## config.mk

```make
export PLATFORM = asap7
export DESIGN_NAME = rf_write_arbiter_flat
export DESIGN_NICKNAME = d
export VERILOG_FILES = /design/src/rtl/rf_write_arbiter_if.sv /design/src/rtl/rf_write_arbiter.sv /design/src/flat_wrapper.sv
export SDC_FILE = /design/constraint.sdc
export NUM_CORES = 1
export LEC_CHECK = 0
export ABC_AREA = 1
export BUFFER_PORTS_ARGS = -buffer_cell BUFx2_ASAP7_75t_R
export CAP_MARGIN = 10
export CORE_MARGIN = 3
export CORE_UTILIZATION = 46
export CORNER = TC
export DETAILED_ROUTE_END_ITERATION = 10
export GPL_ROUTABILITY_DRIVEN = 0
export HOLD_SLACK_MARGIN = 10.0
export PLACE_DENSITY = 0.7
export SYNTH_ARGS = -nofsm -noshare
export SYNTH_HDL_FRONTEND = slang
export SYNTH_SLANG_ARGS = --single-unit
export TNS_END_PERCENT = 20
```

## constraint.sdc

```tcl
# times in ps, capacitances in fF
create_clock -name clk -period 430 [get_ports clk]
set_clock_uncertainty 20 [all_clocks]
set_input_delay 86 -clock clk [delete_from_list [all_inputs] [get_ports clk]]
set_output_delay 86 -clock clk [all_outputs]
set_load 3 [all_outputs]
```

## src/rtl/rf_write_arbiter_if.sv

```systemverilog
// Register-file write arbiter handshake bundle: writeback requesters,
// long-latency issue, decode hazard query and the registered write port.
interface rf_write_arbiter_if;
    logic        a_valid;
    logic [4:0]  a_addr;
    logic [31:0] a_data;
    logic        a_ready;
    logic        b_valid;
    logic [4:0]  b_addr;
    logic [31:0] b_data;
    logic        b_ready;
    logic        issue_valid;
    logic [4:0]  issue_addr;
    logic        issue_stall;
    logic [4:0]  rd_addr1;
    logic [4:0]  rd_addr2;
    logic [1:0]  hazard;
    logic        reg_we;
    logic [4:0]  write_addr;
    logic [31:0] write_data;

    modport master (
        output a_valid, a_addr, a_data,
        output b_valid, b_addr, b_data,
        output issue_valid, issue_addr,
        output rd_addr1, rd_addr2,
        input  a_ready, b_ready, issue_stall, hazard,
        input  reg_we, write_addr, write_data
    );

    modport slave (
        input  a_valid, a_addr, a_data,
        input  b_valid, b_addr, b_data,
        input  issue_valid, issue_addr,
        input  rd_addr1, rd_addr2,
        output a_ready, b_ready, issue_stall, hazard,
        output reg_we, write_addr, write_data
    );
endinterface

```

## src/rtl/rf_write_arbiter.sv

```systemverilog
// Single register-file write port shared by pipeline writeback (A) and a
// long-latency unit (B), with a busy scoreboard for RAW/WAW hazards.
module rf_write_arbiter #(
    parameter int STARVE_LIMIT = 4,
    parameter int CNT_W        = 3
) (
    input logic               clk,
    input logic               rst,
    rf_write_arbiter_if.slave bus
);
    localparam logic [CNT_W-1:0] LIMIT = CNT_W'(STARVE_LIMIT);

    logic [CNT_W-1:0] wait_cnt_q, wait_cnt_d;
    logic [31:0]      busy_q, busy_d;
    logic             reg_we_q, reg_we_d;
    logic [4:0]       write_addr_q, write_addr_d;
    logic [31:0]      write_data_q, write_data_d;
    logic             out_src_q, out_src_d;

    logic a_blk, starve, a_rdy, b_rdy, stall;

    always_comb begin
        // A must not overtake an outstanding long-latency write (WAW)
        a_blk  = busy_q[bus.a_addr] & (bus.a_addr != 5'd0);
        starve = (wait_cnt_q == LIMIT);
        b_rdy  = bus.b_valid & (!bus.a_valid | a_blk | starve);
        a_rdy  = bus.a_valid & !a_blk & !b_rdy;
        stall  = bus.issue_valid & busy_q[bus.issue_addr]
               & (bus.issue_addr != 5'd0);
    end

    assign bus.a_ready     = a_rdy;
    assign bus.b_ready     = b_rdy;
    assign bus.issue_stall = stall;
    assign bus.hazard      = {
        busy_q[bus.rd_addr2] & (bus.rd_addr2 != 5'd0),
        busy_q[bus.rd_addr1] & (bus.rd_addr1 != 5'd0)
    };
    assign bus.reg_we      = reg_we_q;
    assign bus.write_addr  = write_addr_q;
    assign bus.write_data  = write_data_q;

    always_comb begin
        wait_cnt_d = wait_cnt_q;
        if (!bus.b_valid || b_rdy) begin
            wait_cnt_d = '0;
        end else if (!starve) begin
            wait_cnt_d = wait_cnt_q + 1'b1;
        end

        reg_we_d     = 1'b0;
        write_addr_d = write_addr_q;
        write_data_d = write_data_q;
        out_src_d    = out_src_q;
        if (b_rdy) begin
            reg_we_d     = (bus.b_addr != 5'd0);
            write_addr_d = bus.b_addr;
            write_data_d = bus.b_data;
            out_src_d    = 1'b1;
        end else if (a_rdy) begin
            reg_we_d     = (bus.a_addr != 5'd0);
            write_addr_d = bus.a_addr;
            write_data_d = bus.a_data;
            out_src_d    = 1'b0;
        end

        // clear first so a same-edge issue to the same register wins
        busy_d = busy_q;
        if (reg_we_q && out_src_q) begin
            busy_d[write_addr_q] = 1'b0;
        end
        if (bus.issue_valid && !stall && bus.issue_addr != 5'd0) begin
            busy_d[bus.issue_addr] = 1'b1;
        end
    end

    always_ff @(posedge clk) begin
        if (!rst) begin
            wait_cnt_q   <= '0;
            busy_q       <= '0;
            reg_we_q     <= 1'b0;
            write_addr_q <= '0;
            write_data_q <= '0;
            out_src_q    <= 1'b0;
        end else begin
            wait_cnt_q   <= wait_cnt_d;
            busy_q       <= busy_d;
            reg_we_q     <= reg_we_d;
            write_addr_q <= write_addr_d;
            write_data_q <= write_data_d;
            out_src_q    <= out_src_d;
        end
    end
endmodule

```

## src/flat_wrapper.sv

```systemverilog
// flat-port wrapper written by rule: the top's interface ports become plain ports
module rf_write_arbiter_flat 
#(
    parameter int STARVE_LIMIT = 4,
    parameter int CNT_W        = 3
)
  (clk, rst, bus_a_valid, bus_a_addr, bus_a_data, bus_b_valid, bus_b_addr, bus_b_data, bus_issue_valid, bus_issue_addr, bus_rd_addr1, bus_rd_addr2, bus_a_ready, bus_b_ready, bus_issue_stall, bus_hazard, bus_reg_we, bus_write_addr, bus_write_data);
  rf_write_arbiter_if bus_i ();
  input logic clk;
  input logic rst;
  input wire logic [$bits(bus_i.a_valid)-1:0] bus_a_valid;
  input wire logic [$bits(bus_i.a_addr)-1:0] bus_a_addr;
  input wire logic [$bits(bus_i.a_data)-1:0] bus_a_data;
  input wire logic [$bits(bus_i.b_valid)-1:0] bus_b_valid;
  input wire logic [$bits(bus_i.b_addr)-1:0] bus_b_addr;
  input wire logic [$bits(bus_i.b_data)-1:0] bus_b_data;
  input wire logic [$bits(bus_i.issue_valid)-1:0] bus_issue_valid;
  input wire logic [$bits(bus_i.issue_addr)-1:0] bus_issue_addr;
  input wire logic [$bits(bus_i.rd_addr1)-1:0] bus_rd_addr1;
  input wire logic [$bits(bus_i.rd_addr2)-1:0] bus_rd_addr2;
  output wire logic [$bits(bus_i.a_ready)-1:0] bus_a_ready;
  output wire logic [$bits(bus_i.b_ready)-1:0] bus_b_ready;
  output wire logic [$bits(bus_i.issue_stall)-1:0] bus_issue_stall;
  output wire logic [$bits(bus_i.hazard)-1:0] bus_hazard;
  output wire logic [$bits(bus_i.reg_we)-1:0] bus_reg_we;
  output wire logic [$bits(bus_i.write_addr)-1:0] bus_write_addr;
  output wire logic [$bits(bus_i.write_data)-1:0] bus_write_data;
  assign bus_i.a_valid = bus_a_valid;
  assign bus_i.a_addr = bus_a_addr;
  assign bus_i.a_data = bus_a_data;
  assign bus_i.b_valid = bus_b_valid;
  assign bus_i.b_addr = bus_b_addr;
  assign bus_i.b_data = bus_b_data;
  assign bus_i.issue_valid = bus_issue_valid;
  assign bus_i.issue_addr = bus_issue_addr;
  assign bus_i.rd_addr1 = bus_rd_addr1;
  assign bus_i.rd_addr2 = bus_rd_addr2;
  assign bus_a_ready = bus_i.a_ready;
  assign bus_b_ready = bus_i.b_ready;
  assign bus_issue_stall = bus_i.issue_stall;
  assign bus_hazard = bus_i.hazard;
  assign bus_reg_we = bus_i.reg_we;
  assign bus_write_addr = bus_i.write_addr;
  assign bus_write_data = bus_i.write_data;
  rf_write_arbiter #(.STARVE_LIMIT(STARVE_LIMIT), .CNT_W(CNT_W)) u_core (.clk(clk), .rst(rst), .bus(bus_i));
endmodule
```

==> results.txt, run 1 <==
CTS tree - done
Ys async rst share - 0%
Instance count of the mapped netlist - 711
HP Start - bus_a_data[16]
Cell Chain, Critical Path - INVx2 -> NOR2x1 -> NOR2x1 -> OAI21x1 -> NAND2x1 -> NAND2x1 -> AOI21x1 -> AOI21x1 -> AOI21x1 -> BUFx3
Area delta synth->final - 19.0%
Nets@finish - 958
Critical Path RT - 324 ps
Root buffer cell - BUFx4
Sequential share of power - 40.1%
Setup_tns - 0 ps
Reg2reg end - u_core.bus.write_addr[2]
Critical Path Max Stage Delay - 69 ps
Largest net degree at the start of global routing - 40
Predominant post-synthesis flop cell - DFFHQNx1
RSZ-0062 raised after global routing - true
Starting Density - 48.1%
Worst slack, placed - 4.01 ps
Clock power share - 26.9%
Power Density - 5600 nW/um2
Die area - 379 um2
Slew Viols, Final - 0
Adder-Cell Fraction of Synth Area - 0%
Xor/xnor cell area share of the yosys netlist - 0.192%
Clock Pin Slew Worst Setup and Hold Paths - 25 ps
Max Cap Violations - 0
Worst-Skew Late Latency - 64 ps
Crit start category - register
Routed vias/inst - 7.40
Min cycle time layout - 426 ps
Worst r2r src - u_core.busy_q[22]
Combinational Power Share - 33.0%
Vias in the first global route - 6,676
R2r setup slk - 54 ps
Final setup viols - 0
Ratio of final minimum period to clock period - 99.1%
Antenna cell count - 0
Max Freq - 2.35 GHz
Fill cells - 956
Starting DRT DRC Count - 177
Post-synthesis simple-gate area fraction - 17.4%
Crit end category - output pin
Gr usage total - 7.63%
Hold Path End - u_core.bus.write_data[16]
Number of remaining DRC errors - 0
Hold_ws - 15.8 ps
FF-to-FF path depth - 13
Max_slew headroom - 32.3%
Worst-path maximum fanout - 3
IO Port Bufs - 136
Pwr Total - 555 uW
Top-area cell type share of the netlist area - 25.9%
Final instance area - 99.2 um2
Slowest CP cell - DFFHQNx1
Lkg Pwr - 81.8 nW
NetSw - 193 uW
Flops & latches, synth - 74
Worst IR Drop VDD - 1.90 mV
Worst path bufs/invs - 2
Per-cell routed wire length - 2.55 um
Synth Area per Inst - 0.117 um2
CTS Sinks - 74
Post-synthesis sequential area ratio - 25.9%
Antenna-violating nets left - 0
HPWL Detailed - 1970 um
Tightest Hold Check Type - primary input to register
PnR worst setup slack - 4.03 ps
Complex-gate fraction of the synthesized area - 45.4%
Internal power - 362 uW
Count of cell types in the netlist - 29
Family with the most delay on the worst path - flip-flops
Die width - 19.5 um
Post-Syn Area - 83.4 um2
Via Count - 7,144
CP dominant cell by count - AOI21x1
# IOs - 137
Core Area - 174 um2
Critical setup path kind - register to output pin
Bufs on Longest Clock Path - 2
Warnings from Yosys - 1
Top cells by area, synth - DFFHQNx1 (26%), AOI21x1 (17%), OAI21x1 (14%), AO21x1 (8.8%), NAND3x1 (6.5%)
Drt pass-1 iters - 4
Placed Instance Area - 95.4 um2
Fin. Hold Viols - 0
Grt total ovfl - 0
CP arrival - 320 ps
Ratio of cells with drive above 1 in the final layout - 29.3%
Largest family of logic cells by synthesized area - compound AO/OA/AOI/OAI gates
Area leader, netlist - DFFHQNx1
Synth Net Count - 805
Num CTS Buffers - 9
Worst-margin pin slew - 217 ps
First-pass GRT wire length - 3690 um
Hold path depth - 3
Switching Fraction - 34.8%
H-tree depth - 3
Chip height - 19.5 um
Core Rows - 48
Final wirelength - 2460 um
Status - completed
[registers in the layout, summed over array words and instances, names as in the netlist]
register,flops
u_core.out_src_q,1
u_core.bus.write_addr,5
u_core.bus.write_data,32
u_core.busy_q,32
u_core.wait_cnt_q,3
u_core.bus.reg_we,1
[Yosys cell counts, drive strengths merged (13+ instances only)]
cell	instances
OA21	20
NAND2	30
DFFHQN	74
OAI21	99
AOI21	122
NAND3	34
AND3	23
AO21	84
INV	106
BUF	49
AO22	13
NOR2	25
[how the worst max path moves through the flow]
stage	from	to	slack [ps]	depth (start not counted)
floorplan	bus_a_addr[1]	bus_b_ready	30	11
global placement	bus_a_addr[0]	bus_a_ready	5	11
detailed placement	bus_a_addr[0]	bus_a_ready	4	11
CTS	u_core.busy_q[22]	bus_a_ready	0.2	10
global route	u_core.busy_q[19]	bus_b_ready	-1	10
finish	u_core.busy_q[22]	bus_b_ready	4	10
[routing by layer]
metal	share of wire (%)	up-vias	wire length, um	track usage, %
M1	-	2733	-	-
M2	32	3784	779	14.9
M3	43	507	1070	13.5
M4	15	120	381	4.76
M5	9.5	0	235	4.68
M6	0	0	0	0
M7	0	-	0	0
[through the flow]
step                      utilization, %  cells
after floorplan                        -    711
after global placement              54.9    929
after detailed placement            54.9    929
after CTS                           56.5    952
after global routing                57.2    965
final                               57.2    965
[worst reg2reg max path: stages, from the launching register on]
cell,delay [ps]
DFFHQNx1,69
INVx2,23
NOR2x1,16
NOR2x1,14
OAI21x1,13
NAND2x1,23
NAND2x1,14
AOI21x1,15
AOI21x1,19
AOI21x1,18
BUFx3,25
BUFx6f,34
AOI21x1,41
AOI21x1,16
[kinds of logic (layout without fill, tap and decap cells)]
kind of cell	count (synthesis)	count (layout)
buf+inv	155	313
compound gates	345	345
flops	74	74
xor+xnor	1	1
simple gates	136	136
[power groups by stage]
stage                     logic [mW]  registers (mW)  clock network (mW)
after floorplan                0.135           0.230                   0
after global placement         0.178           0.231                   0
after detailed placement       0.180           0.231                   0
after CTS                      0.181           0.223               0.151
after global routing           0.192           0.223               0.156
final                          0.183           0.223               0.149
[cell usage in the layout (no fill, tap or decap), drive strengths merged, types with 13 or more instances in the layout]
master  instances
BUF           205
AOI21         122
INV           108
OAI21          99
AO21           84
DFFHQN         74
NAND3          34
NAND2          30
NOR2           25
AND3           23
OA21           20
AO22           13
[what timing repair did]
action	in CTS	in global routing
setup buffers	7	13
hold buffers	0	0
resized for setup	9	5
pin swaps	0	9
setup endpoints to repair	2	2
[area by class of cell]
cell class	instances	area (um2)	area share [%]
repair buffers	191	15.5	15.6
inverters	106	4.88	4.92
multi-input cells	482	52.5	52.9
well taps	96	2.80	2.82
clock inverters	2	0.175	0.176
clock buffers	14	1.72	1.73
flip-flops and latches	74	21.6	21.8
Note: power is estimated with default switching activity, not from simulation.
==> run 2, diff against run 1 <==
--- a/config.mk
+++ b/config.mk
@@ -9,12 +9,12 @@
 export BUFFER_PORTS_ARGS = -buffer_cell BUFx2_ASAP7_75t_R
 export CAP_MARGIN = 10
 export CORE_MARGIN = 3
-export CORE_UTILIZATION = 46
+export CORE_UTILIZATION = 35
 export CORNER = TC
 export DETAILED_ROUTE_END_ITERATION = 10
 export GPL_ROUTABILITY_DRIVEN = 0
 export HOLD_SLACK_MARGIN = 10.0
-export PLACE_DENSITY = 0.7
+export MAX_ROUTING_LAYER = M5
 export SYNTH_ARGS = -nofsm -noshare
 export SYNTH_HDL_FRONTEND = slang
 export SYNTH_SLANG_ARGS = --single-unit
==> run 2 against run 1 <==
Against the previous run: clock-buffer cell count decreased by 1; worst setup slack improved by 5.1 ps; first-iteration DRC count increased by 9.6%; critical path type unchanged; largest cell class unchanged; highest routed layer unchanged.
==> results.txt, run 2 (synthesis results as in run 1) <==
Ratio of final minimum period to clock period - 97.9% (was 99.1%)
Starting DRT DRC Count - 194 (was 177)
Final wirelength - 2550 um (was 2460 um)
Fin. Hold Viols - 0 (unchanged)
Worst-path maximum fanout - 3 (unchanged)
IO Port Bufs - 136 (unchanged)
Origin of the worst setup path - u_core.busy_q[31] (was u_core.busy_q[22])
Die width - 21.4 um (was 19.5 um)
Worst r2r src - u_core.busy_q[1] (was u_core.busy_q[22])
Chip height - 21.4 um (was 19.5 um)
CP arrival - 315 ps (was 320 ps)
Critical setup path kind - register to output pin (unchanged)
Area used by multi-input combinational logic - 52.5 um2 (unchanged)
Antenna-violating nets left - 0 (unchanged)
Power Density - 5710 nW/um2 (was 5600 nW/um2)
Most frequent cells in the layout - BUFx2 (134), AOI21x1 (122), OAI21x1 (99), INVx1 (91), AO21x1 (84) (was BUFx2 (135), AOI21x1 (122), OAI21x1 (99), INVx1 (92), AO21x1 (84))
Routed vias/inst - 7.01 (was 7.40)
Crit end category - output pin (unchanged)
HP Start - bus_a_data[21] (was bus_a_data[16])
Largest net degree at the start of global routing - 40 (unchanged)
Tightest Hold Check Type - primary input to register (unchanged)
Drt pass-1 iters - 4 (unchanged)
Worst-margin pin slew - 111 ps (was 217 ps)
Antenna cell count - 0 (unchanged)
H-tree depth - 3 (unchanged)
Lkg Pwr - 82.9 nW (was 81.8 nW)
Layout Utilization - 43.2% (was 57.2%)
Starting Density - 35.8% (was 48.1%)
Max Cap Violations - 0 (unchanged)
# hold bufs at CTS - 0 (unchanged)
Worst IR Drop VDD - 2.05 mV (was 1.90 mV)
Final setup viols - 0 (unchanged)
Num CTS Buffers - 9 (unchanged)
Die area - 460 um2 (was 379 um2)
Setup_tns - 0 ps (unchanged)
CTS Sinks - 74 (unchanged)
Vias in the first global route - 6,339 (was 6,676)
Core Area - 233 um2 (was 174 um2)
Area delta synth->final - 20.5% (was 19.0%)
Storage cell area - 21.6 um2 (about the same)
Gr usage total - 8.56% (was 7.63%)
Nets@finish - 962 (was 958)
Bufs on Longest Clock Path - 2 (unchanged)
HPWL Detailed - 2030 um (was 1970 um)
Critical Path RT - 324 ps (about the same)
Max_slew headroom - 65.2% (was 32.3%)
Crit start category - register (unchanged)
CTS tree - done (unchanged)
Status - completed (unchanged)
# IOs - 137 (unchanged)
Number of remaining DRC errors - 0 (unchanged)
First-pass GRT wire length - 3750 um (was 3690 um)
Clock Pin Slew Worst Setup and Hold Paths - 26 ps (was 25 ps)
Per-cell routed wire length - 2.58 um (was 2.55 um)
R2r setup slk - 68 ps (was 54 ps)
Max Freq - 2.38 GHz (was 2.35 GHz)
Min cycle time layout - 421 ps (was 426 ps)
Fill cells - 1,233 (was 956)
RSZ-0062 raised after global routing - true (unchanged)
Slew Viols, Final - 0 (unchanged)
Grt total ovfl - 0 (unchanged)
Worst-Skew Late Latency - 65 ps (was 64 ps)
Ratio of cells with drive above 1 in the final layout - 29.9% (was 29.3%)
Via Count - 6,900 (was 7,144)
Root buffer cell - BUFx4 (unchanged)
Most common cell after layout, fill and taps aside - BUFx2 (unchanged)
Core Rows - 56 (was 48)
run 2: layout make-up:
type / count / share of cell area (%)
flip-flops and latches: 74 / 21.5
well taps: 112 / 3.25
clock buffers: 13 / 1.87
multi-input cells: 482 / 52.3
inverters: 106 / 4.88
clock inverters: 3 / 0.290
repair buffers: 195 / 15.9
run 2: path summary, 6_finish.rpt:
check                           cells after the start                   endpoint
worst min register to register                      1       u_core.wait_cnt_q[0]
worst max-delay path                               10                bus_a_ready
worst min-delay path                                3  u_core.bus.write_data[21]
worst max register to register                     11   u_core.bus.write_addr[4]
run 2: power by group:
| group | switching, mW | internal (mW) |
|---|---|---|
| clock | 0.0795 | 0.0883 |
| sequential | 0.00528 | 0.217 |
| combinational | 0.114 | 0.0698 |
run 2: routing by layer:
layer  up-vias  routed length (um)  global-route usage, %
M7           -                   0                      -
M6           0                   0                      -
M5           0                 199                   3.32
M4          99                 311                   3.27
M3         388                1110                   11.7
M2        3672                 927                   14.1
M1        2741                   -                      -
run 2: worst max-delay path, cell delays in order (launching register included):
cell and delay, ps:
DFFHQNx1 68, INVx2 19, NAND2x1 19, NAND3x1 14, AOI21x1 15, NAND2x1 15, NAND2x1 15, AOI21x1 12
AOI21x1 20, OA21x2 29, BUFx4f 21
run 2: what timing repair did:
| item | 4_1_cts | 5_1_grt |
|---|---|---|
| pin swaps | 0 | 8 |
| setup buffers | 12 | 7 |
| endpoints found under the setup margin | 2 | 2 |
| gates cloned | 0 | 0 |
| resized for setup | 7 | 9 |
run 2: metrics by stage:
step	setup WS (ps)	cell area, um2	hold slack, ps	power, mW	cells
final	9.16	100	14.2	0.574	985
after detailed placement	9.30	96.3	45.0	0.414	950
after floorplan	30.1	83.4	38.2	0.365	711
after global placement	11.6	96.3	44.7	0.414	950
after global routing	-2.50	100	10.5	0.592	985
after CTS	0.0478	99.7	11.2	0.577	978
==> run 3, diff against run 2 <==
--- a/config.mk
+++ b/config.mk
@@ -8,7 +8,7 @@
 export ABC_AREA = 1
 export BUFFER_PORTS_ARGS = -buffer_cell BUFx2_ASAP7_75t_R
 export CAP_MARGIN = 10
-export CORE_MARGIN = 3
+export CORE_MARGIN = 1
 export CORE_UTILIZATION = 35
 export CORNER = TC
 export DETAILED_ROUTE_END_ITERATION = 10
@@ -18,4 +18,3 @@
 export SYNTH_ARGS = -nofsm -noshare
 export SYNTH_HDL_FRONTEND = slang
 export SYNTH_SLANG_ARGS = --single-unit
-export TNS_END_PERCENT = 20
==> constraint.sdc (replaced) <==
# times in ps, capacitances in fF
create_clock -name clk -period 420 [get_ports clk]
set_clock_uncertainty 20 [all_clocks]
set_input_delay 84 -clock clk [delete_from_list [all_inputs] [get_ports clk]]
set_output_delay 84 -clock clk [all_outputs]
set_load 3 [all_outputs]
==> run 3 against run 2 <==
Against the previous run: via count grew 1.6%; clock-buffer cell count is the same; first-iteration DRC count shrank 27%; core utilization grew 0.75 points; worst setup slack lost 3.5 ps; highest routed layer unchanged; combinational power grew 5%; power shrank 2.5%; global-route usage grew 3.3 points; flip-flop and latch count is the same; non-clock buffer count grew 21; clock power shrank 17%; critical endpoint unchanged; sequential power grew 2%.
==> results.txt, run 3 (synthesis results as in run 1) <==
Worst-Skew Late Latency - 65 ps (about the same)
Critical Path RT - 316 ps (was 324 ps)
Root buffer cell - BUFx4 (unchanged)
First-pass GRT wire length - 3490 um (was 3750 um)
Status - completed (unchanged)
Worst-margin pin slew - 119 ps (was 111 ps)
Most common cell after layout, fill and taps aside - BUFx2 (unchanged)
Number of remaining DRC errors - 0 (unchanged)
Max Cap Violations - 0 (unchanged)
Placed cell count - 958 (was 950)
Nets@finish - 983 (was 962)
PnR worst setup slack - 5.62 ps (was 9.16 ps)
R2r setup slk - 62 ps (was 68 ps)
Max Freq - 2.41 GHz
Non-filler cells, final - 1,006 (was 985)
Via Count - 7,013 (was 6,900)
CTS tree - done (unchanged)
Grt total ovfl - 0 (unchanged)
Gr usage total - 11.8% (was 8.56%)
CP arrival - 310 ps (was 315 ps)
Hold path depth - 3 (unchanged)
Final setup viols - 0 (unchanged)
Worst slack, placed - -1.82 ps (was 9.30 ps)
Crit start category - primary input (was register)
Routed vias/inst - 6.97 (was 7.01)
Core Rows - 56 (unchanged)
Fin. Hold Viols - 0 (unchanged)
Worst-path maximum fanout - 18 (was 3)
Final wirelength - 2240 um (was 2550 um)
Worst IR Drop VDD - 1.78 mV (was 2.05 mV)
Ratio of cells with drive above 1 in the final layout - 31.7% (was 29.9%)
Starting DRT DRC Count - 141 (was 194)
HPWL Detailed - 1740 um (was 2030 um)
Chip height - 17.4 um (was 21.4 um)
Per-cell routed wire length - 2.23 um (was 2.58 um)
Slowest CP cell - OA21x2 (was DFFHQNx1)
Tightest Hold Check Type - primary input to register (unchanged)
Vias in the first global route - 6,519 (was 6,339)
Storage cell area - 21.6 um2 (about the same)
Antenna cell count - 0 (unchanged)
Most frequent cells in the layout - BUFx2 (134), AOI21x1 (122), OAI21x1 (99), INVx1 (87), AO21x1 (84) (was BUFx2 (134), AOI21x1 (122), OAI21x1 (99), INVx1 (91), AO21x1 (84))
Die area - 304 um2 (was 460 um2)
Area delta synth->final - 22.6% (was 20.5%)
Max_slew headroom - 62.9% (was 65.2%)
Lkg Pwr - 86.6 nW (was 82.9 nW)
Top layer in use - M5 (unchanged)
Ratio of final minimum period to clock period - 98.7%
Area used by multi-input combinational logic - 52.5 um2 (unchanged)
Routed wl M4 - 213 um (was 311 um)
Power Density - 5470 nW/um2 (was 5710 nW/um2)
M3 WL - 1010 um (was 1110 um)
IO Port Bufs - 136 (unchanged)
Crit end category - output pin (unchanged)
Largest net degree at the start of global routing - 40 (unchanged)
CTS Sinks - 74 (unchanged)
Die width - 17.4 um (was 21.4 um)
Starting Density - 35.8% (unchanged)
Antenna-violating nets left - 0 (unchanged)
Critical setup path kind - primary input to output pin (was register to output pin)
FF-to-FF path depth - 14 (was 11)
Cell Chain, Critical Path - BUFx2 -> BUFx12f -> AND2x2 -> NOR2x1 -> OAI21x1 -> AOI21x1 -> NOR2x1 -> NAND2x1 -> AOI21x1 -> OA21x2 -> BUFx6f (was INVx2 -> NAND2x1 -> NAND3x1 -> AOI21x1 -> NAND2x1 -> NAND2x1 -> AOI21x1 -> AOI21x1 -> OA21x2 -> BUFx4f)
Drt pass-1 iters - 4 (unchanged)
Routed M2 length - 899 um (was 927 um)
Bufs on Longest Clock Path - 2 (unchanged)
Min cycle time layout - 414 ps
Core Area - 233 um2 (unchanged)
Hold_ws - 14.3 ps (was 14.2 ps)
RSZ-0062 raised after global routing - true (unchanged)
Clock Pin Slew Worst Setup and Hold Paths - 25 ps (was 26 ps)
Fill cells - 1,247 (was 1,233)
Num CTS Buffers - 9 (unchanged)
Slew Viols, Final - 0 (unchanged)
H-tree depth - 3 (unchanged)
Layout Utilization - 43.9% (was 43.2%)
Critical Path Max Stage Delay - 30 ps (was 68 ps)
# IOs - 137 (unchanged)
==> run 3: cell count changes in the layout (fill, tap and decap cells not counted), sizes merged <==
cell / previous run / this run
BUF: 208 / 229
==> run 3: timing repair <==
item	CTS	global route
hold endpoints to repair	0	1
setup buffers	14	17
gates resized for setup	9	11
hold buffers	0	1
pin swaps	0	12
endpoints found under the setup margin	2	4
==> run 3: layout make-up <==
class | count | area share (%)
well taps | 112 | 3.20
flip-flops and latches | 74 | 21.1
repair buffers | 216 | 17.8
inverters | 106 | 4.85
clock buffers | 13 | 1.40
clock inverters | 3 | 0.243
multi-input cells | 482 | 51.4
==> run 3: metrics by stage <==
stage	TNS [ps]	total power, mW	area [um2]
after floorplan	0	0.374	83.4
after detailed placement	-1.82	0.425	97.2
after global placement	-1.43	0.425	97.2
after global routing	-9.05	0.577	102
after CTS	0	0.559	100
final	0	0.559	102
==> run 3: worst paths after layout <==
check | from | to
worst max-delay path | bus_a_addr[0] | bus_a_ready
worst min register to register | u_core.wait_cnt_q[0] | u_core.wait_cnt_q[0]
worst max register to register | u_core.busy_q[30] | u_core.bus.write_addr[3]
worst min-delay path | bus_a_data[8] | u_core.bus.write_data[8]
==> run 3: where the power goes <==
group / switching, mW / internal, mW / leakage [nW]
registers: 0.00530 / 0.222 / 16.6
logic: 0.117 / 0.0755 / 68.0
clock network: 0.0764 / 0.0628 / 2.00
==> run 3: critical path: cells and delay by family <==
family / cells / cell delay (ps)
buffers and inverters: 3 / 75
AO/OA/AOI/OAI: 4 / 82
AND/OR/NAND/NOR: 4 / 63
==> run 3: metal layers <==
layer / track usage (%) / vias up
M6: - / 0
M5: 3.53 / 0
M7: - / -
M4: 2.83 / 116
M2: 21.9 / 3712
M1: - / 2783
M3: 16.4 / 402
